--- src/rtl/axi4_lite_slave_regs_if.sv ---
`default_nettype none
// ============================================================================
// Module   : axi4_lite_slave_regs_if
// Brief    : AXI4-Lite bus bundle with master and slave views
// Revision : 1.0 - initial release
// ============================================================================
interface axi4_lite_slave_regs_if #(
    parameter int DATA_WIDTH    = 32,
    parameter int ADDRESS_WIDTH = 32
);
    logic [ADDRESS_WIDTH-1:0]  AWADDR;
    logic [2:0]                AWPROT;
    logic                      AWVALID;
    logic                      AWREADY;
    logic [DATA_WIDTH-1:0]     WDATA;
    logic [DATA_WIDTH/8-1:0]   WSTRB;
    logic                      WVALID;
    logic                      WREADY;
    logic [1:0]                BRESP;
    logic                      BVALID;
    logic                      BREADY;
    logic [ADDRESS_WIDTH-1:0]  ARADDR;
    logic [2:0]                ARPROT;
    logic                      ARVALID;
    logic                      ARREADY;
    logic [DATA_WIDTH-1:0]     RDATA;
    logic [1:0]                RRESP;
    logic                      RVALID;
    logic                      RREADY;

    modport master (
        output AWADDR, AWPROT, AWVALID, input AWREADY,
        output WDATA, WSTRB, WVALID, input WREADY,
        input BRESP, BVALID, output BREADY,
        output ARADDR, ARPROT, ARVALID, input ARREADY,
        input RDATA, RRESP, RVALID, output RREADY
    );

    modport slave (
        input AWADDR, AWPROT, AWVALID, output AWREADY,
        input WDATA, WSTRB, WVALID, output WREADY,
        output BRESP, BVALID, input BREADY,
        input ARADDR, ARPROT, ARVALID, output ARREADY,
        output RDATA, RRESP, RVALID, input RREADY
    );
endinterface
`default_nettype wire

--- src/rtl/axi4_lite_slave_regs.sv ---
`default_nettype none
// ============================================================================
// Module   : axi4_lite_slave_regs
// Brief    : AXI4-Lite subordinate with a byte-strobed register bank
// Revision : 1.0 - initial release
// ============================================================================
module axi4_lite_slave_regs #(
    parameter int DATA_WIDTH    = 32,
    parameter int ADDRESS_WIDTH = 32,
    parameter int NUM_REGS      = 16
) (
    input  logic                             ACLK,
    input  logic                             ARESETn,
    axi4_lite_slave_regs_if.slave            s_axi,
    output logic [NUM_REGS*DATA_WIDTH-1:0]   reg_out,
    output logic                             wr_pulse,
    output logic [$clog2(NUM_REGS)-1:0]      wr_index
);
    localparam int BYTES = DATA_WIDTH / 8;
    localparam int LSB   = $clog2(BYTES);
    localparam int IDX_W = $clog2(NUM_REGS);
    localparam logic [ADDRESS_WIDTH-1:0] ADDR_LIMIT = ADDRESS_WIDTH'(NUM_REGS * BYTES);
    localparam logic [1:0] RESP_OKAY   = 2'b00;
    localparam logic [1:0] RESP_SLVERR = 2'b10;

    localparam logic [0:0] WS_COLLECT = 1'b0;
    localparam logic [0:0] WS_RESP    = 1'b1;
    localparam logic [1:0] RS_IDLE    = 2'd0;
    localparam logic [1:0] RS_LOOKUP  = 2'd1;
    localparam logic [1:0] RS_RESP    = 2'd2;

    logic [0:0]               wr_state_q, wr_state_d;
    logic [1:0]               rd_state_q, rd_state_d;
    logic                     awready_q, awready_d, wready_q, wready_d;
    logic                     aw_full_q, aw_full_d, w_full_q, w_full_d;
    logic [ADDRESS_WIDTH-1:0] awaddr_q, awaddr_d, araddr_q, araddr_d;
    logic [DATA_WIDTH-1:0]    wdata_q, wdata_d;
    logic [BYTES-1:0]         wstrb_q, wstrb_d;
    logic                     bvalid_q, bvalid_d;
    logic [1:0]               bresp_q, bresp_d;
    logic                     arready_q, arready_d;
    logic                     rvalid_q, rvalid_d;
    logic [DATA_WIDTH-1:0]    rdata_q, rdata_d;
    logic [1:0]               rresp_q, rresp_d;
    logic                     wr_pulse_q, wr_pulse_d;
    logic [IDX_W-1:0]         wr_index_q, wr_index_d;
    logic [DATA_WIDTH-1:0]    regs_q [NUM_REGS];
    logic [DATA_WIDTH-1:0]    regs_d [NUM_REGS];

    logic             aw_hs, w_hs, ar_hs, commit;
    logic             aw_in_range, ar_in_range;
    logic [IDX_W-1:0] aw_index, ar_index;
    logic             unused_prot;

    assign aw_hs       = s_axi.AWVALID && awready_q;
    assign w_hs        = s_axi.WVALID && wready_q;
    assign ar_hs       = s_axi.ARVALID && arready_q;
    assign commit      = (wr_state_q == WS_COLLECT) && aw_full_q && w_full_q;
    assign aw_in_range = awaddr_q < ADDR_LIMIT;
    assign ar_in_range = araddr_q < ADDR_LIMIT;
    assign aw_index    = awaddr_q[LSB +: IDX_W];
    assign ar_index    = araddr_q[LSB +: IDX_W];
    assign unused_prot = ^{s_axi.AWPROT, s_axi.ARPROT};

    always_ff @(posedge ACLK or negedge ARESETn) begin
        if (!ARESETn) begin
            wr_state_q <= WS_COLLECT;
            rd_state_q <= RS_IDLE;
            awready_q  <= 1'b0;
            wready_q   <= 1'b0;
            aw_full_q  <= 1'b0;
            w_full_q   <= 1'b0;
            awaddr_q   <= '0;
            araddr_q   <= '0;
            wdata_q    <= '0;
            wstrb_q    <= '0;
            bvalid_q   <= 1'b0;
            bresp_q    <= RESP_OKAY;
            arready_q  <= 1'b0;
            rvalid_q   <= 1'b0;
            rdata_q    <= '0;
            rresp_q    <= RESP_OKAY;
            wr_pulse_q <= 1'b0;
            wr_index_q <= '0;
            for (int i = 0; i < NUM_REGS; i++) regs_q[i] <= '0;
        end else begin
            wr_state_q <= wr_state_d;
            rd_state_q <= rd_state_d;
            awready_q  <= awready_d;
            wready_q   <= wready_d;
            aw_full_q  <= aw_full_d;
            w_full_q   <= w_full_d;
            awaddr_q   <= awaddr_d;
            araddr_q   <= araddr_d;
            wdata_q    <= wdata_d;
            wstrb_q    <= wstrb_d;
            bvalid_q   <= bvalid_d;
            bresp_q    <= bresp_d;
            arready_q  <= arready_d;
            rvalid_q   <= rvalid_d;
            rdata_q    <= rdata_d;
            rresp_q    <= rresp_d;
            wr_pulse_q <= wr_pulse_d;
            wr_index_q <= wr_index_d;
            for (int i = 0; i < NUM_REGS; i++) regs_q[i] <= regs_d[i];
        end
    end

    always_comb begin
        wr_state_d = wr_state_q;
        case (wr_state_q)
            WS_COLLECT: if (aw_full_q && w_full_q) wr_state_d = WS_RESP;
            WS_RESP:    if (s_axi.BREADY) wr_state_d = WS_COLLECT;
            default:    wr_state_d = WS_COLLECT;
        endcase
        rd_state_d = rd_state_q;
        case (rd_state_q)
            RS_IDLE:   if (ar_hs) rd_state_d = RS_LOOKUP;
            RS_LOOKUP: rd_state_d = RS_RESP;
            RS_RESP:   if (s_axi.RREADY) rd_state_d = RS_IDLE;
            default:   rd_state_d = RS_IDLE;
        endcase
    end

    always_comb begin
        awaddr_d  = aw_hs ? s_axi.AWADDR : awaddr_q;
        wdata_d   = w_hs ? s_axi.WDATA : wdata_q;
        wstrb_d   = w_hs ? s_axi.WSTRB : wstrb_q;
        aw_full_d = commit ? 1'b0 : (aw_full_q || aw_hs);
        w_full_d  = commit ? 1'b0 : (w_full_q || w_hs);
        // Each channel reopens only once its beat is consumed and no response is pending.
        awready_d = (wr_state_d == WS_COLLECT) && !aw_full_d;
        wready_d  = (wr_state_d == WS_COLLECT) && !w_full_d;

        bvalid_d   = bvalid_q;
        bresp_d    = bresp_q;
        regs_d     = regs_q;
        wr_pulse_d = 1'b0;
        wr_index_d = wr_index_q;
        if (commit) begin
            bvalid_d = 1'b1;
            bresp_d  = aw_in_range ? RESP_OKAY : RESP_SLVERR;
            if (aw_in_range) begin
                for (int k = 0; k < BYTES; k++) begin
                    if (wstrb_q[k]) regs_d[aw_index][k*8 +: 8] = wdata_q[k*8 +: 8];
                end
                wr_pulse_d = 1'b1;
                wr_index_d = aw_index;
            end
        end else if (bvalid_q && s_axi.BREADY) begin
            bvalid_d = 1'b0;
        end

        araddr_d  = ar_hs ? s_axi.ARADDR : araddr_q;
        arready_d = (rd_state_d == RS_IDLE);
        rvalid_d  = (rd_state_d == RS_RESP);
        rdata_d   = rdata_q;
        rresp_d   = rresp_q;
        // Sampling regs_q gives read-before-write against a commit on the same edge.
        if (rd_state_q == RS_LOOKUP) begin
            rdata_d = ar_in_range ? regs_q[ar_index] : '0;
            rresp_d = ar_in_range ? RESP_OKAY : RESP_SLVERR;
        end
    end

    assign s_axi.AWREADY = awready_q;
    assign s_axi.WREADY  = wready_q;
    assign s_axi.BVALID  = bvalid_q;
    assign s_axi.BRESP   = bresp_q;
    assign s_axi.ARREADY = arready_q;
    assign s_axi.RVALID  = rvalid_q;
    assign s_axi.RDATA   = rdata_q;
    assign s_axi.RRESP   = rresp_q;
    assign wr_pulse      = wr_pulse_q;
    assign wr_index      = wr_index_q;

    for (genvar i = 0; i < NUM_REGS; i++) begin : g_reg_out
        assign reg_out[i*DATA_WIDTH +: DATA_WIDTH] = regs_q[i];
    end
endmodule
`default_nettype wire
--- src/flat_wrapper.sv ---
// flat-port wrapper written by rule: the top's interface ports become plain ports
module axi4_lite_slave_regs_flat 
#(
    parameter int DATA_WIDTH    = 32,
    parameter int ADDRESS_WIDTH = 32,
    parameter int NUM_REGS      = 16
)
  (ACLK, ARESETn, reg_out, wr_pulse, wr_index, s_axi_AWADDR, s_axi_AWPROT, s_axi_AWVALID, s_axi_AWREADY, s_axi_WDATA, s_axi_WSTRB, s_axi_WVALID, s_axi_WREADY, s_axi_BRESP, s_axi_BVALID, s_axi_BREADY, s_axi_ARADDR, s_axi_ARPROT, s_axi_ARVALID, s_axi_ARREADY, s_axi_RDATA, s_axi_RRESP, s_axi_RVALID, s_axi_RREADY);
  axi4_lite_slave_regs_if #(.DATA_WIDTH(DATA_WIDTH), .ADDRESS_WIDTH(ADDRESS_WIDTH)) s_axi_i ();
  input  logic ACLK;
  input  logic ARESETn;
  output logic [NUM_REGS*DATA_WIDTH-1:0] reg_out;
  output logic wr_pulse;
  output logic [$clog2(NUM_REGS)-1:0] wr_index;
  input wire logic [$bits(s_axi_i.AWADDR)-1:0] s_axi_AWADDR;
  input wire logic [$bits(s_axi_i.AWPROT)-1:0] s_axi_AWPROT;
  input wire logic [$bits(s_axi_i.AWVALID)-1:0] s_axi_AWVALID;
  output wire logic [$bits(s_axi_i.AWREADY)-1:0] s_axi_AWREADY;
  input wire logic [$bits(s_axi_i.WDATA)-1:0] s_axi_WDATA;
  input wire logic [$bits(s_axi_i.WSTRB)-1:0] s_axi_WSTRB;
  input wire logic [$bits(s_axi_i.WVALID)-1:0] s_axi_WVALID;
  output wire logic [$bits(s_axi_i.WREADY)-1:0] s_axi_WREADY;
  output wire logic [$bits(s_axi_i.BRESP)-1:0] s_axi_BRESP;
  output wire logic [$bits(s_axi_i.BVALID)-1:0] s_axi_BVALID;
  input wire logic [$bits(s_axi_i.BREADY)-1:0] s_axi_BREADY;
  input wire logic [$bits(s_axi_i.ARADDR)-1:0] s_axi_ARADDR;
  input wire logic [$bits(s_axi_i.ARPROT)-1:0] s_axi_ARPROT;
  input wire logic [$bits(s_axi_i.ARVALID)-1:0] s_axi_ARVALID;
  output wire logic [$bits(s_axi_i.ARREADY)-1:0] s_axi_ARREADY;
  output wire logic [$bits(s_axi_i.RDATA)-1:0] s_axi_RDATA;
  output wire logic [$bits(s_axi_i.RRESP)-1:0] s_axi_RRESP;
  output wire logic [$bits(s_axi_i.RVALID)-1:0] s_axi_RVALID;
  input wire logic [$bits(s_axi_i.RREADY)-1:0] s_axi_RREADY;
  assign s_axi_i.AWADDR = s_axi_AWADDR;
  assign s_axi_i.AWPROT = s_axi_AWPROT;
  assign s_axi_i.AWVALID = s_axi_AWVALID;
  assign s_axi_AWREADY = s_axi_i.AWREADY;
  assign s_axi_i.WDATA = s_axi_WDATA;
  assign s_axi_i.WSTRB = s_axi_WSTRB;
  assign s_axi_i.WVALID = s_axi_WVALID;
  assign s_axi_WREADY = s_axi_i.WREADY;
  assign s_axi_BRESP = s_axi_i.BRESP;
  assign s_axi_BVALID = s_axi_i.BVALID;
  assign s_axi_i.BREADY = s_axi_BREADY;
  assign s_axi_i.ARADDR = s_axi_ARADDR;
  assign s_axi_i.ARPROT = s_axi_ARPROT;
  assign s_axi_i.ARVALID = s_axi_ARVALID;
  assign s_axi_ARREADY = s_axi_i.ARREADY;
  assign s_axi_RDATA = s_axi_i.RDATA;
  assign s_axi_RRESP = s_axi_i.RRESP;
  assign s_axi_RVALID = s_axi_i.RVALID;
  assign s_axi_i.RREADY = s_axi_RREADY;
  axi4_lite_slave_regs #(.DATA_WIDTH(DATA_WIDTH), .ADDRESS_WIDTH(ADDRESS_WIDTH), .NUM_REGS(NUM_REGS)) u_core (.ACLK(ACLK), .ARESETn(ARESETn), .s_axi(s_axi_i), .reg_out(reg_out), .wr_pulse(wr_pulse), .wr_index(wr_index));
endmodule
--- config.mk ---
export PLATFORM = ihp-sg13g2
export DESIGN_NAME = axi4_lite_slave_regs_flat
export DESIGN_NICKNAME = d
export VERILOG_FILES = /design/src/rtl/axi4_lite_slave_regs_if.sv /design/src/rtl/axi4_lite_slave_regs.sv /design/src/flat_wrapper.sv
export SDC_FILE = /design/constraint.sdc
export NUM_CORES = 1
export LEC_CHECK = 0
export ABC_AREA = 1
export BUFFER_PORTS_ARGS = -buffer_cell sg13g2_buf_2
export CAP_MARGIN = 25
export CORE_MARGIN = 20
export CORE_UTILIZATION = 36
export DETAILED_ROUTE_END_ITERATION = 10
export HOLD_SLACK_MARGIN = 0.08
export PLACE_DENSITY = 0.61
export SKIP_CTS_REPAIR_TIMING = 1
export SLEW_MARGIN = 20
export SYNTH_ARGS = -nofsm -noshare
export SYNTH_HDL_FRONTEND = slang
export SYNTH_SLANG_ARGS = --single-unit
--- constraint.sdc ---
create_clock -name ACLK -period 2.9 [get_ports ACLK]
set_clock_uncertainty 0.1 [all_clocks]
set_input_delay 0.58 -clock ACLK [delete_from_list [all_inputs] [get_ports ACLK]]
set_output_delay 0.58 -clock ACLK [all_outputs]
set_load 0.005 [all_outputs]
==> out/results.tsv, run 1 <==
metric	value	unit
Worst EP required	3.04	ns
Seq/Total Area, Yosys	0.517	
Floorplan Core Area	0.171	mm2
power share of the sequential group	0.472	
net load switching power	0.00822	W
share of layout cells above drive strength 1	0.195	
Max Slew Vio Count	0	
final worst slack	0.649	ns
crit end category	register	
PD cells	399	mW/mm2
max-fanout violation count	1	
Peak VDD IR	21.6	mV
GRT Overall Usage	0.118	
reg2reg setup slack	0.65	ns
kind of start point of the critical path	register	
Internal	0.0208	W
Max clock buf depth	3	
DP Worst Slack	0.618	ns
P_leak	6510	nW
Routed Antenna Nets	0	
post-layout instance area	0.0729	mm2
instance area at placement	0.0678	mm2
post-route clock period utilization	0.776	
Hold WC Path Type	reg -> reg	
DP HPWL	160000	um
first-pass detailed-route iteration total	5	
area grow syn2layout	17.3	%
die width	456	um
Worst-Skew Late Latency	0.38	ns
final net count	5044	
commonest non-fill, non-tap cells in the layout	nand2_1, buf_2, dfrbpq_1	
Clock Root Buffer	buf_16	
WL per Instance	39.6	um
vias per cell	6.53	
Cells after Synth	3972	
outcome	complete, but fails checks	
drc violations	0	
Fmax achieved	444	MHz
type of the worst setup path	reg -> reg	
vias in the first global route	31300	
YS warnings	1	
initial antenna violation count	0	
CTS H-tree lvls	4	
RSZ-0062 raised after global routing	no	
sw frac	0.283	
Site Rows	109	
tap cells	0	
Yosys cell types	23	
PortBufs	658	
worst path arrival time	2.39	ns
final wirelength	196000	um
syn avg cell area	15.7	um2
first-pass GRT wire length	273000	um
largest net degree at the start of global routing	17	
Sink Count	656	
starting DRC count in detailed routing	2298	
Die Y	456	um
endpoints failing hold	0	
number of max-cap violations	0	
failing checks	max-fanout violations	
Vias	32300	
Comb power frac	0.233	
Sum Neg Setup Slack	0	ns
Placer Congestion	0.570	
Clock Power Share	0.295	
I/O Pins	671	
clock-pin slew on the worst setup and hold paths	0.02	ns
TritonCTS buffer count	99	
Seq cells post-synth	656	
total gr overflow	0	
crit path time final	2.25	ns
CTS tree	done	
final core occ	0.426	
Syn Std Cell Area	0.0622	mm2
Post-synth top flop	dfrbpq_1	
Final setup viols	0	
worst-margin pin slew	0.620	ns
Slew headroom	0.753	
Initial Utilization	0.363	
Die Footprint	0.208	mm2
n_diodes	0	
Max FO, Critical Path	8	
Total Power	0.0291	W
commonest non-fill, non-tap cell in the layout	nand2_1	
## power groups by stage
stage	clock network, W	logic (W)	registers (W)
CTS	0.00858	0.00671	0.0137
global placement	0	0.00662	0.0138
floorplan	0	0.00405	0.0135
detailed placement	0	0.00669	0.0138
finish	0.00857	0.00677	0.0137
global route	0.00891	0.00741	0.0138
## kinds of logic after synthesis
| kind of cell | Yosys count | synth area share |
|---|---|---|
| other cells | 1 | 0.000117 |
| mux | 93 | 0.0271 |
| simple gates | 2766 | 0.371 |
| buf+inv | 444 | 0.0834 |
| compound gates | 12 | 0.00175 |
| flops | 656 | 0.517 |
## final cells by class
class                      instances  area [um2]
multi-input combinational       2871       24800
sequential                       656       32100
tie                                2        14.5
inverter                          24         136
clock buffer                     113        5130
timing repair buffer            1277       10600
fill                           10500       98200
## worst max-delay path, cell delays in order, from the launching register on
cell	delay (ns)
dfrbpq_1	0.19
nand3_1	0.25
nor2_2	0.11
nand2_2	0.06
nor2_2	0.28
buf_8	0.18
buf_1	0.17
buf_1	0.20
buf_1	0.20
buf_1	0.18
nand4_1	0.15
nand2_1	0.06
## synthesized netlist by cell type (4+ instances only)
cell | n | area share
nor4_1 | 4 | 0.00070
buf_2 | 89 | 0.013
nor2_1 | 45 | 0.0053
buf_16 | 8 | 0.0058
nand4_1 | 384 | 0.067
a21oi_1 | 10 | 0.0015
buf_8 | 53 | 0.020
and2_1 | 18 | 0.0026
inv_1 | 21 | 0.0018
nor3_2 | 4 | 0.0011
nand2_1 | 1623 | 0.19
nand2_2 | 133 | 0.023
buf_1 | 178 | 0.021
mux2_1 | 93 | 0.027
nand3_1 | 547 | 0.080
dfrbpq_1 | 656 | 0.52
buf_4 | 92 | 0.021
## sequential cells by signal, summed over array words and instances, names as in the netlist, 2 cells and up
register            flops
u_core.wstrb_q          4
u_core.rd_state_q       2
u_core.wdata_q         32
u_core.s_axi.RDATA     32
u_core.awaddr_q        30
u_core.araddr_q        30
u_core.wr_index         4
u_core.reg_out        512
## worst paths after layout
kind	startpoint	cells after the start	to
worst min register to register	u_core.rd_state_q[0]	1	u_core.rd_state_q[0]
min in group asynchronous	ARESETn	2	u_core.araddr_q[7]
worst min-delay path	u_core.rd_state_q[0]	1	u_core.rd_state_q[0]
max in group asynchronous	ARESETn	5	u_core.reg_out[465]
worst max register to register	u_core.aw_full_q	11	u_core.reg_out[177]
worst max-delay path	u_core.aw_full_q	11	u_core.reg_out[177]
## per-stage QoR
step | instances | hold WS (ns)
after global placement | 4830 | 0.147
after CTS | 4943 | 0.166
after global routing | 4943 | 0.0888
after floorplan | 3973 | 0.137
after detailed placement | 4830 | 0.160
final | 4943 | 0.165
## layer usage
metal	wire, um	vias up	global-route usage
Metal5	128	-	0
Metal2	91900	15400	0.270
Metal1	-	15700	-
Metal4	10500	22	0.00485
Metal3	93200	1240	0.204
(Power assumes the default switching activity.)
==> inputs of run 2 (changes only) <==
--- a/config.mk
+++ b/config.mk
@@ -5,14 +5,14 @@
 export SDC_FILE = /design/constraint.sdc
 export NUM_CORES = 1
 export LEC_CHECK = 0
-export ABC_AREA = 1
+export ABC_AREA = 0
 export BUFFER_PORTS_ARGS = -buffer_cell sg13g2_buf_2
 export CAP_MARGIN = 25
 export CORE_MARGIN = 20
 export CORE_UTILIZATION = 36
 export DETAILED_ROUTE_END_ITERATION = 10
 export HOLD_SLACK_MARGIN = 0.08
-export PLACE_DENSITY = 0.61
+export PLACE_DENSITY = 0.62
 export SKIP_CTS_REPAIR_TIMING = 1
 export SLEW_MARGIN = 20
 export SYNTH_ARGS = -nofsm -noshare
==> constraint.sdc (replaced) <==
create_clock -name ACLK -period 2.29 [get_ports ACLK]
set_clock_uncertainty 0.1 [all_clocks]
set_input_delay 0.458 -clock ACLK [delete_from_list [all_inputs] [get_ports ACLK]]
set_output_delay 0.458 -clock ACLK [all_outputs]
set_load 0.005 [all_outputs]
==> run 2 against run 1 <==
Against the previous run:
- the run still ends with max-fanout violations unresolved
- sequential share of layout area increased by 2.7 points
- highest routed layer unchanged
- sequential cell count did not move
- cell area decreased by 5.7%
- critical endpoint is now u_core.reg_out[295]
- fmax rose by 13%
- utilization increased by 1.5 points
- critical path type unchanged
==> out/results.tsv, run 2 <==
metric	value	unit	change
TritonCTS buffer count	99		unchanged
RSZ-0062 raised after global routing	no		
I/O Pins	671		unchanged
first-pass GRT wire length	225000	um	-18%
Metal4 wire len	4940	um	-53%
worst path arrival time	2.12	ns	-0.27 ns
DP HPWL	129000	um	-20%
crit end category	register		
failing checks	max-fanout violations		
Peak VDD IR	6.74	mV	-69%
Initial Utilization	0.363		about the same
area grow syn2layout	21.4	%	
n_diodes	0		unchanged
Floorplan Core Area	0.156	mm2	-8.9%
Syn Std Cell Area	0.0566	mm2	-8.9%
Largest register FFs	512		unchanged
CTS tree	done		
P_leak	5980	nW	-8.1%
Compound-Gate Fraction of Synth Area	0.0387		+0.0370
PD cells	494	mW/mm2	+24%
Sum Neg Setup Slack	0	ns	unchanged
post-synth top area share	0.567		+0.0505
post-route clock period utilization	0.872		+0.0960
XOR/XNOR share of the synthesized area	0		unchanged
grt Metal2 use	0.251		-0.0184
Die Footprint	0.191	mm2	-8.1%
Metal2 Wirelength	83800	um	-8.8%
Post-synth top flop	dfrbpq_1		
type of the worst setup path	reg -> reg		
largest family of logic cells by synthesized area	multiplexers		
most common cell in the netlist	mux2_1		
starting DRC count in detailed routing	1269		-45%
kind of start point of the critical path	register		
Routed Antenna Nets	0		unchanged
crit path time final	2.00	ns	-0.254 ns
Placer Congestion	0.578		+1.4%
Sink Count	656		unchanged
CTS H-tree lvls	4		unchanged
number of max-cap violations	0		unchanged
Max Slew Vio Count	0		unchanged
Area contributors post-synth	dfrbpq_1, mux2_1, buf_8		
Die Y	437	um	-4.2%
clock-pin slew on the worst setup and hold paths	0.02	ns	about the same
commonest non-fill, non-tap cell in the layout	mux2_1		
Max clock buf depth	3		unchanged
grt Metal3 use	0.182		-0.0219
WL per Instance	50.8	um	+28%
cell taking the most area after synthesis	dfrbpq_1		
multiplexer share of the synthesized area	0.276		+0.249
post-layout instance area	0.0688	mm2	-5.7%
tap cells	0		unchanged
Hold WC Path Type	reg -> reg		
endpoints failing hold	0		unchanged
largest net degree at the start of global routing	17		unchanged
commonest non-fill, non-tap cells in the layout	mux2_1, buf_2, dfrbpq_1		
die width	437	um	-4.2%
GRT Overall Usage	0.108		-0.0100
max-fanout violation count	1		unchanged
worst-margin pin slew	0.596	ns	-0.0245 ns
outcome	complete, but fails checks		
Seq cells post-synth	656		unchanged
Seq/Total Area, Yosys	0.567		+0.0505
Worst EP required	2.41	ns	-0.63 ns
Most Crowded Layer GR	Metal2		
Clock Root Buffer	buf_16		
synthesized-area fraction occupied by and/or/nand/nor cells	0.0557		-0.315
DR WL Metal3	76300	um	-18%
Vias	22300		-31%
PortBufs	658		unchanged
YS warnings	1		unchanged
final wirelength	165000	um	-16%
Yosys cell types	31		+35%
drc violations	0		unchanged
Slew headroom	0.762		+0.00976
syn avg cell area	25.2	um2	+61%
commonest cells in the netlist	mux2_1, dfrbpq_1, buf_1		
first-pass detailed-route iteration total	5		unchanged
total gr overflow	0		unchanged
vias per cell	6.85		+4.9%
share of layout cells above drive strength 1	0.291		+0.0967
Site Rows	104		-4.6%
Fin Hold WS	0.177	ns	+0.0120 ns
final net count	3352		-34%
instance area at placement	0.0628	mm2	-7.3%
Final setup viols	0		unchanged
initial antenna violation count	3		+3
Worst-Skew Late Latency	0.37	ns	about the same
Max FO, Critical Path	8		unchanged
Cells after Synth	2246		-43%
routing usage on Metal4	0.00579		+0.000941
Fmax achieved	501	MHz	+13%
vias in the first global route	23300		-26%
## run 2: layout make-up
class,instances,area [um2]
Clock buffer,113,5130
Fill cell,8778,87100
Inverter,6,32.7
Multi-Input combinational cell,1316,21000
Sequential cell,656,32100
Tie cell,2,14.5
Timing Repair Buffer,1158,10500
## run 2: worst paths after layout
| kind | endpoint | start | cells after the start | slack, ns |
|---|---|---|---|---|
| min in group asynchronous | u_core.reg_out[413] | ARESETn | 1 | 0.29 |
| worst max-delay path | u_core.reg_out[295] | u_core.w_full_q | 7 | 0.29 |
| max in group asynchronous | u_core.araddr_q[24] | ARESETn | 5 | 1.02 |
| worst min register to register | u_core.rd_state_q[0] | u_core.rd_state_q[0] | 1 | 0.18 |
| worst max register to register | u_core.reg_out[295] | u_core.w_full_q | 7 | 0.29 |
| worst min-delay path | u_core.rd_state_q[0] | u_core.rd_state_q[0] | 1 | 0.18 |
## run 2: kinds of logic (layout without fill, tap and decap cells)
group / after synthesis / count (layout)
compound gates: 172 / 172
buf+inv: 273 / 1277
flops: 656 / 656
mux: 859 / 859
other cells: 1 / 2
simple gates: 285 / 285
## run 2: through the flow
stage	setup slack (ns)	total power [W]	util	cells
2_1_floorplan	0.887	0.0211	-	2247
3_3_place_gp	0.259	0.0231	0.403	3088
3_5_place_dp	0.241	0.0233	0.403	3088
4_1_cts	0.232	0.0340	0.436	3201
5_1_grt	0.0651	0.0350	0.441	3251
6_report	0.292	0.0340	0.441	3251
## run 2: power by group
group / total, W / switching, W / internal (W)
sequential: 0.0173 / 0.000556 / 0.0167
combinational: 0.00594 / 0.00351 / 0.00243
clock: 0.0107 / 0.00358 / 0.00715
total: 0.0340 / 0.00764 / 0.0263
## run 2: per-layer routing
| layer | part of all wire | up-vias |
|---|---|---|
| Metal1 | - | 10700 |
| Metal2 | 0.51 | 11000 |
| Metal3 | 0.46 | 533 |
| Metal4 | 0.030 | 14 |
| Metal5 | 0.00070 | - |
## run 2: critical path, stage by stage (launching register included)
cell and delay (ns):
dfrbpq_1 0.21, nand3b_1 0.21, or4_1 0.45, buf_4 0.18, buf_2 0.14, nor3_2 0.10, buf_2 0.24, mux2_1 0.22
==> inputs of run 3 (changes only) <==
==> constraint.sdc (replaced) <==
create_clock -name ACLK -period 2.29 [get_ports ACLK]
set_clock_uncertainty 0.1 [all_clocks]
set_input_delay 0.229 -clock ACLK [delete_from_list [all_inputs] [get_ports ACLK]]
set_output_delay 0.229 -clock ACLK [all_outputs]
set_load 0.005 [all_outputs]
==> run 3 against run 2 <==
Against the previous run:
- non-clock buffer count is 61 higher
- clock power hardly changed
- largest power group unchanged
- the flow still finishes with violations (max-fanout violations)
- sequential cell count unchanged
- total power up 0.69%
- cell area increased by 1.6%
- register-to-register slack lost 0.05 ns
- first-iteration DRC count grew 15%
- wire length up 0.36%
- global-route usage about the same
- hold slack improved by 0.011 ns
- highest routed layer unchanged
- combinational power grew 3.5%
==> out/results.tsv, run 3 (same netlist as run 2, synthesis figures left out) <==
metric	value	unit	change
outcome	complete, but fails checks		
failing checks	max-fanout violations		
Floorplan Core Area	0.156	mm2	unchanged
Layout fillers	8642		-1.5%
n_diodes	0		unchanged
PD cells	490	mW/mm2	-0.88%
P_leak	5950	nW	-0.51%
Sum Neg Setup Slack	0	ns	unchanged
Site Rows	104		unchanged
Clock Power Share	0.314		-0.002
Slew headroom	0.741		-0.0217
Fin Hold WS	0.189	ns	+0.0114 ns
type of the worst setup path	reg -> reg		
total gr overflow	0		unchanged
crit path time final	2.05	ns	+0.0524 ns
PortBufs	658		unchanged
Routed Antenna Nets	0		unchanged
post-route clock period utilization	0.895		+0.0229
CTS H-tree lvls	4		unchanged
CP Launch Point	u_core.w_full_q		
vias in the first global route	23200		-0.35%
Max FO, Critical Path	8		unchanged
starting DRC count in detailed routing	1455		+15%
WL per Instance	50.1	um	-1.5%
Clock Root Buffer	buf_16		
tap cells	0		unchanged
max-fanout violation count	1		unchanged
kind of start point of the critical path	register		
Internal	0.0265	W	+0.60%
Fmax achieved	488	MHz	-2.6%
Initial Utilization	0.363		unchanged
Die Y	437	um	unchanged
drc violations	0		unchanged
Peak VDD IR	9.32	mV	+38%
hold path cells	1		unchanged
commonest non-fill, non-tap cell in the layout	mux2_1		
endpoints failing hold	0		unchanged
sw frac	0.226		+0.000751
Die Footprint	0.191	mm2	unchanged
R2R Path Start	u_core.w_full_q		
Vias	22600		+1.6%
largest net degree at the start of global routing	17		unchanged
commonest non-fill, non-tap cells in the layout	mux2_1, buf_2, dfrbpq_1		
worst setup path end	u_core.reg_out[192]		
DP HPWL	129000	um	about the same
cells on worst reg2reg path	7		unchanged
GRT Overall Usage	0.108		-0.000347
Hold WC Path Type	reg -> reg		
clock-pin slew on the worst setup and hold paths	0.02	ns	about the same
RSZ-0062 raised after global routing	no		
reg2reg setup slack	0.24	ns	-0.05 ns
I/O Pins	671		unchanged
Final setup viols	0		unchanged
net load switching power	0.00772	W	+1.0%
Placer Congestion	0.577		-0.19%
Worst EP required	2.43	ns	+0.02 ns
worst path arrival time	2.19	ns	+0.07 ns
final wirelength	166000	um	+0.36%
first-pass GRT wire length	224000	um	-0.20%
Max clock buf depth	3		unchanged
crit end category	register		
Largest register FFs	512		unchanged
initial antenna violation count	0		-3
CTS tree	done		
final net count	3413		+1.8%
Max Slew Vio Count	0		unchanged
Sink Count	656		unchanged
Worst R2R End	u_core.reg_out[192]		
area grow syn2layout	23.3	%	
Comb power frac	0.180		+0.005
die width	437	um	unchanged
vias per cell	6.83		-0.30%
TritonCTS buffer count	99		unchanged
number of max-cap violations	0		unchanged
share of layout cells above drive strength 1	0.286		-0.00506
power share of the sequential group	0.506		-0.003
Worst-Skew Late Latency	0.37	ns	about the same
worst-margin pin slew	0.650	ns	+0.0544 ns
first-pass detailed-route iteration total	5		unchanged
run 3: cell count changes in the layout (fill, tap and decap cells not counted):
cell,previous run,this run
nand2b_2,0,1
dlygate4sd3_1,50,111
buf_2,753,747
nand2b_1,10,9
buf_8,8,14
run 3: cell type report:
cell class                 instances  area, um2  area share
sequential                       656      32100       0.460
multi-input combinational       1316      21000       0.300
timing repair buffer            1219      11500       0.165
clock buffer                     113       5130      0.0734
inverter                           6       32.7    0.000468
tie                                2       14.5    0.000208
run 3: power groups by stage:
stage / Clock, W / Combinational (W) / Sequential, W
final: 0.0108 / 0.00615 / 0.0173
after global routing: 0.0113 / 0.00662 / 0.0174
after floorplan: 0 / 0.00404 / 0.0170
after global placement: 0 / 0.00581 / 0.0174
after detailed placement: 0 / 0.00592 / 0.0174
after CTS: 0.0108 / 0.00595 / 0.0173
run 3: worst min-delay path by stage:
stage                         startpoint                   end
finish              u_core.rd_state_q[0]  u_core.rd_state_q[0]
detailed placement  u_core.rd_state_q[0]  u_core.rd_state_q[0]
CTS                         s_axi_BREADY   u_core.s_axi.BVALID
floorplan           u_core.rd_state_q[0]  u_core.rd_state_q[0]
global route                s_axi_BREADY   u_core.s_axi.BVALID
global placement    u_core.rd_state_q[0]  u_core.rd_state_q[0]
run 3: per-stage QoR:
step / setup slack, ns / power [W] / utilization / area [um2] / cells
2_1_floorplan: 0.887 / 0.0211 / - / 56600 / 2247
3_3_place_gp: 0.120 / 0.0232 / 0.404 / 62900 / 3088
3_5_place_dp: 0.124 / 0.0233 / 0.404 / 62900 / 3088
4_1_cts: 0.116 / 0.0340 / 0.436 / 68000 / 3201
5_1_grt: 0.0500 / 0.0353 / 0.448 / 69800 / 3312
6_report: 0.240 / 0.0342 / 0.448 / 69800 / 3312
run 3: metal layers:
metal	global-route usage	share of wire	wire length (um)
Metal2	0.254	0.51	84900
Metal3	0.182	0.47	77200
Metal4	0.00110	0.022	3700
Metal5	0	0.00013	21
run 3: critical path, cell delays in order (launching register included):
cell and delay (ns):
dfrbpq_1 0.21, nand3b_1 0.20, or4_1 0.47, buf_8 0.17, buf_1 0.13, nor3_2 0.17, buf_1 0.26, mux2_1 0.22
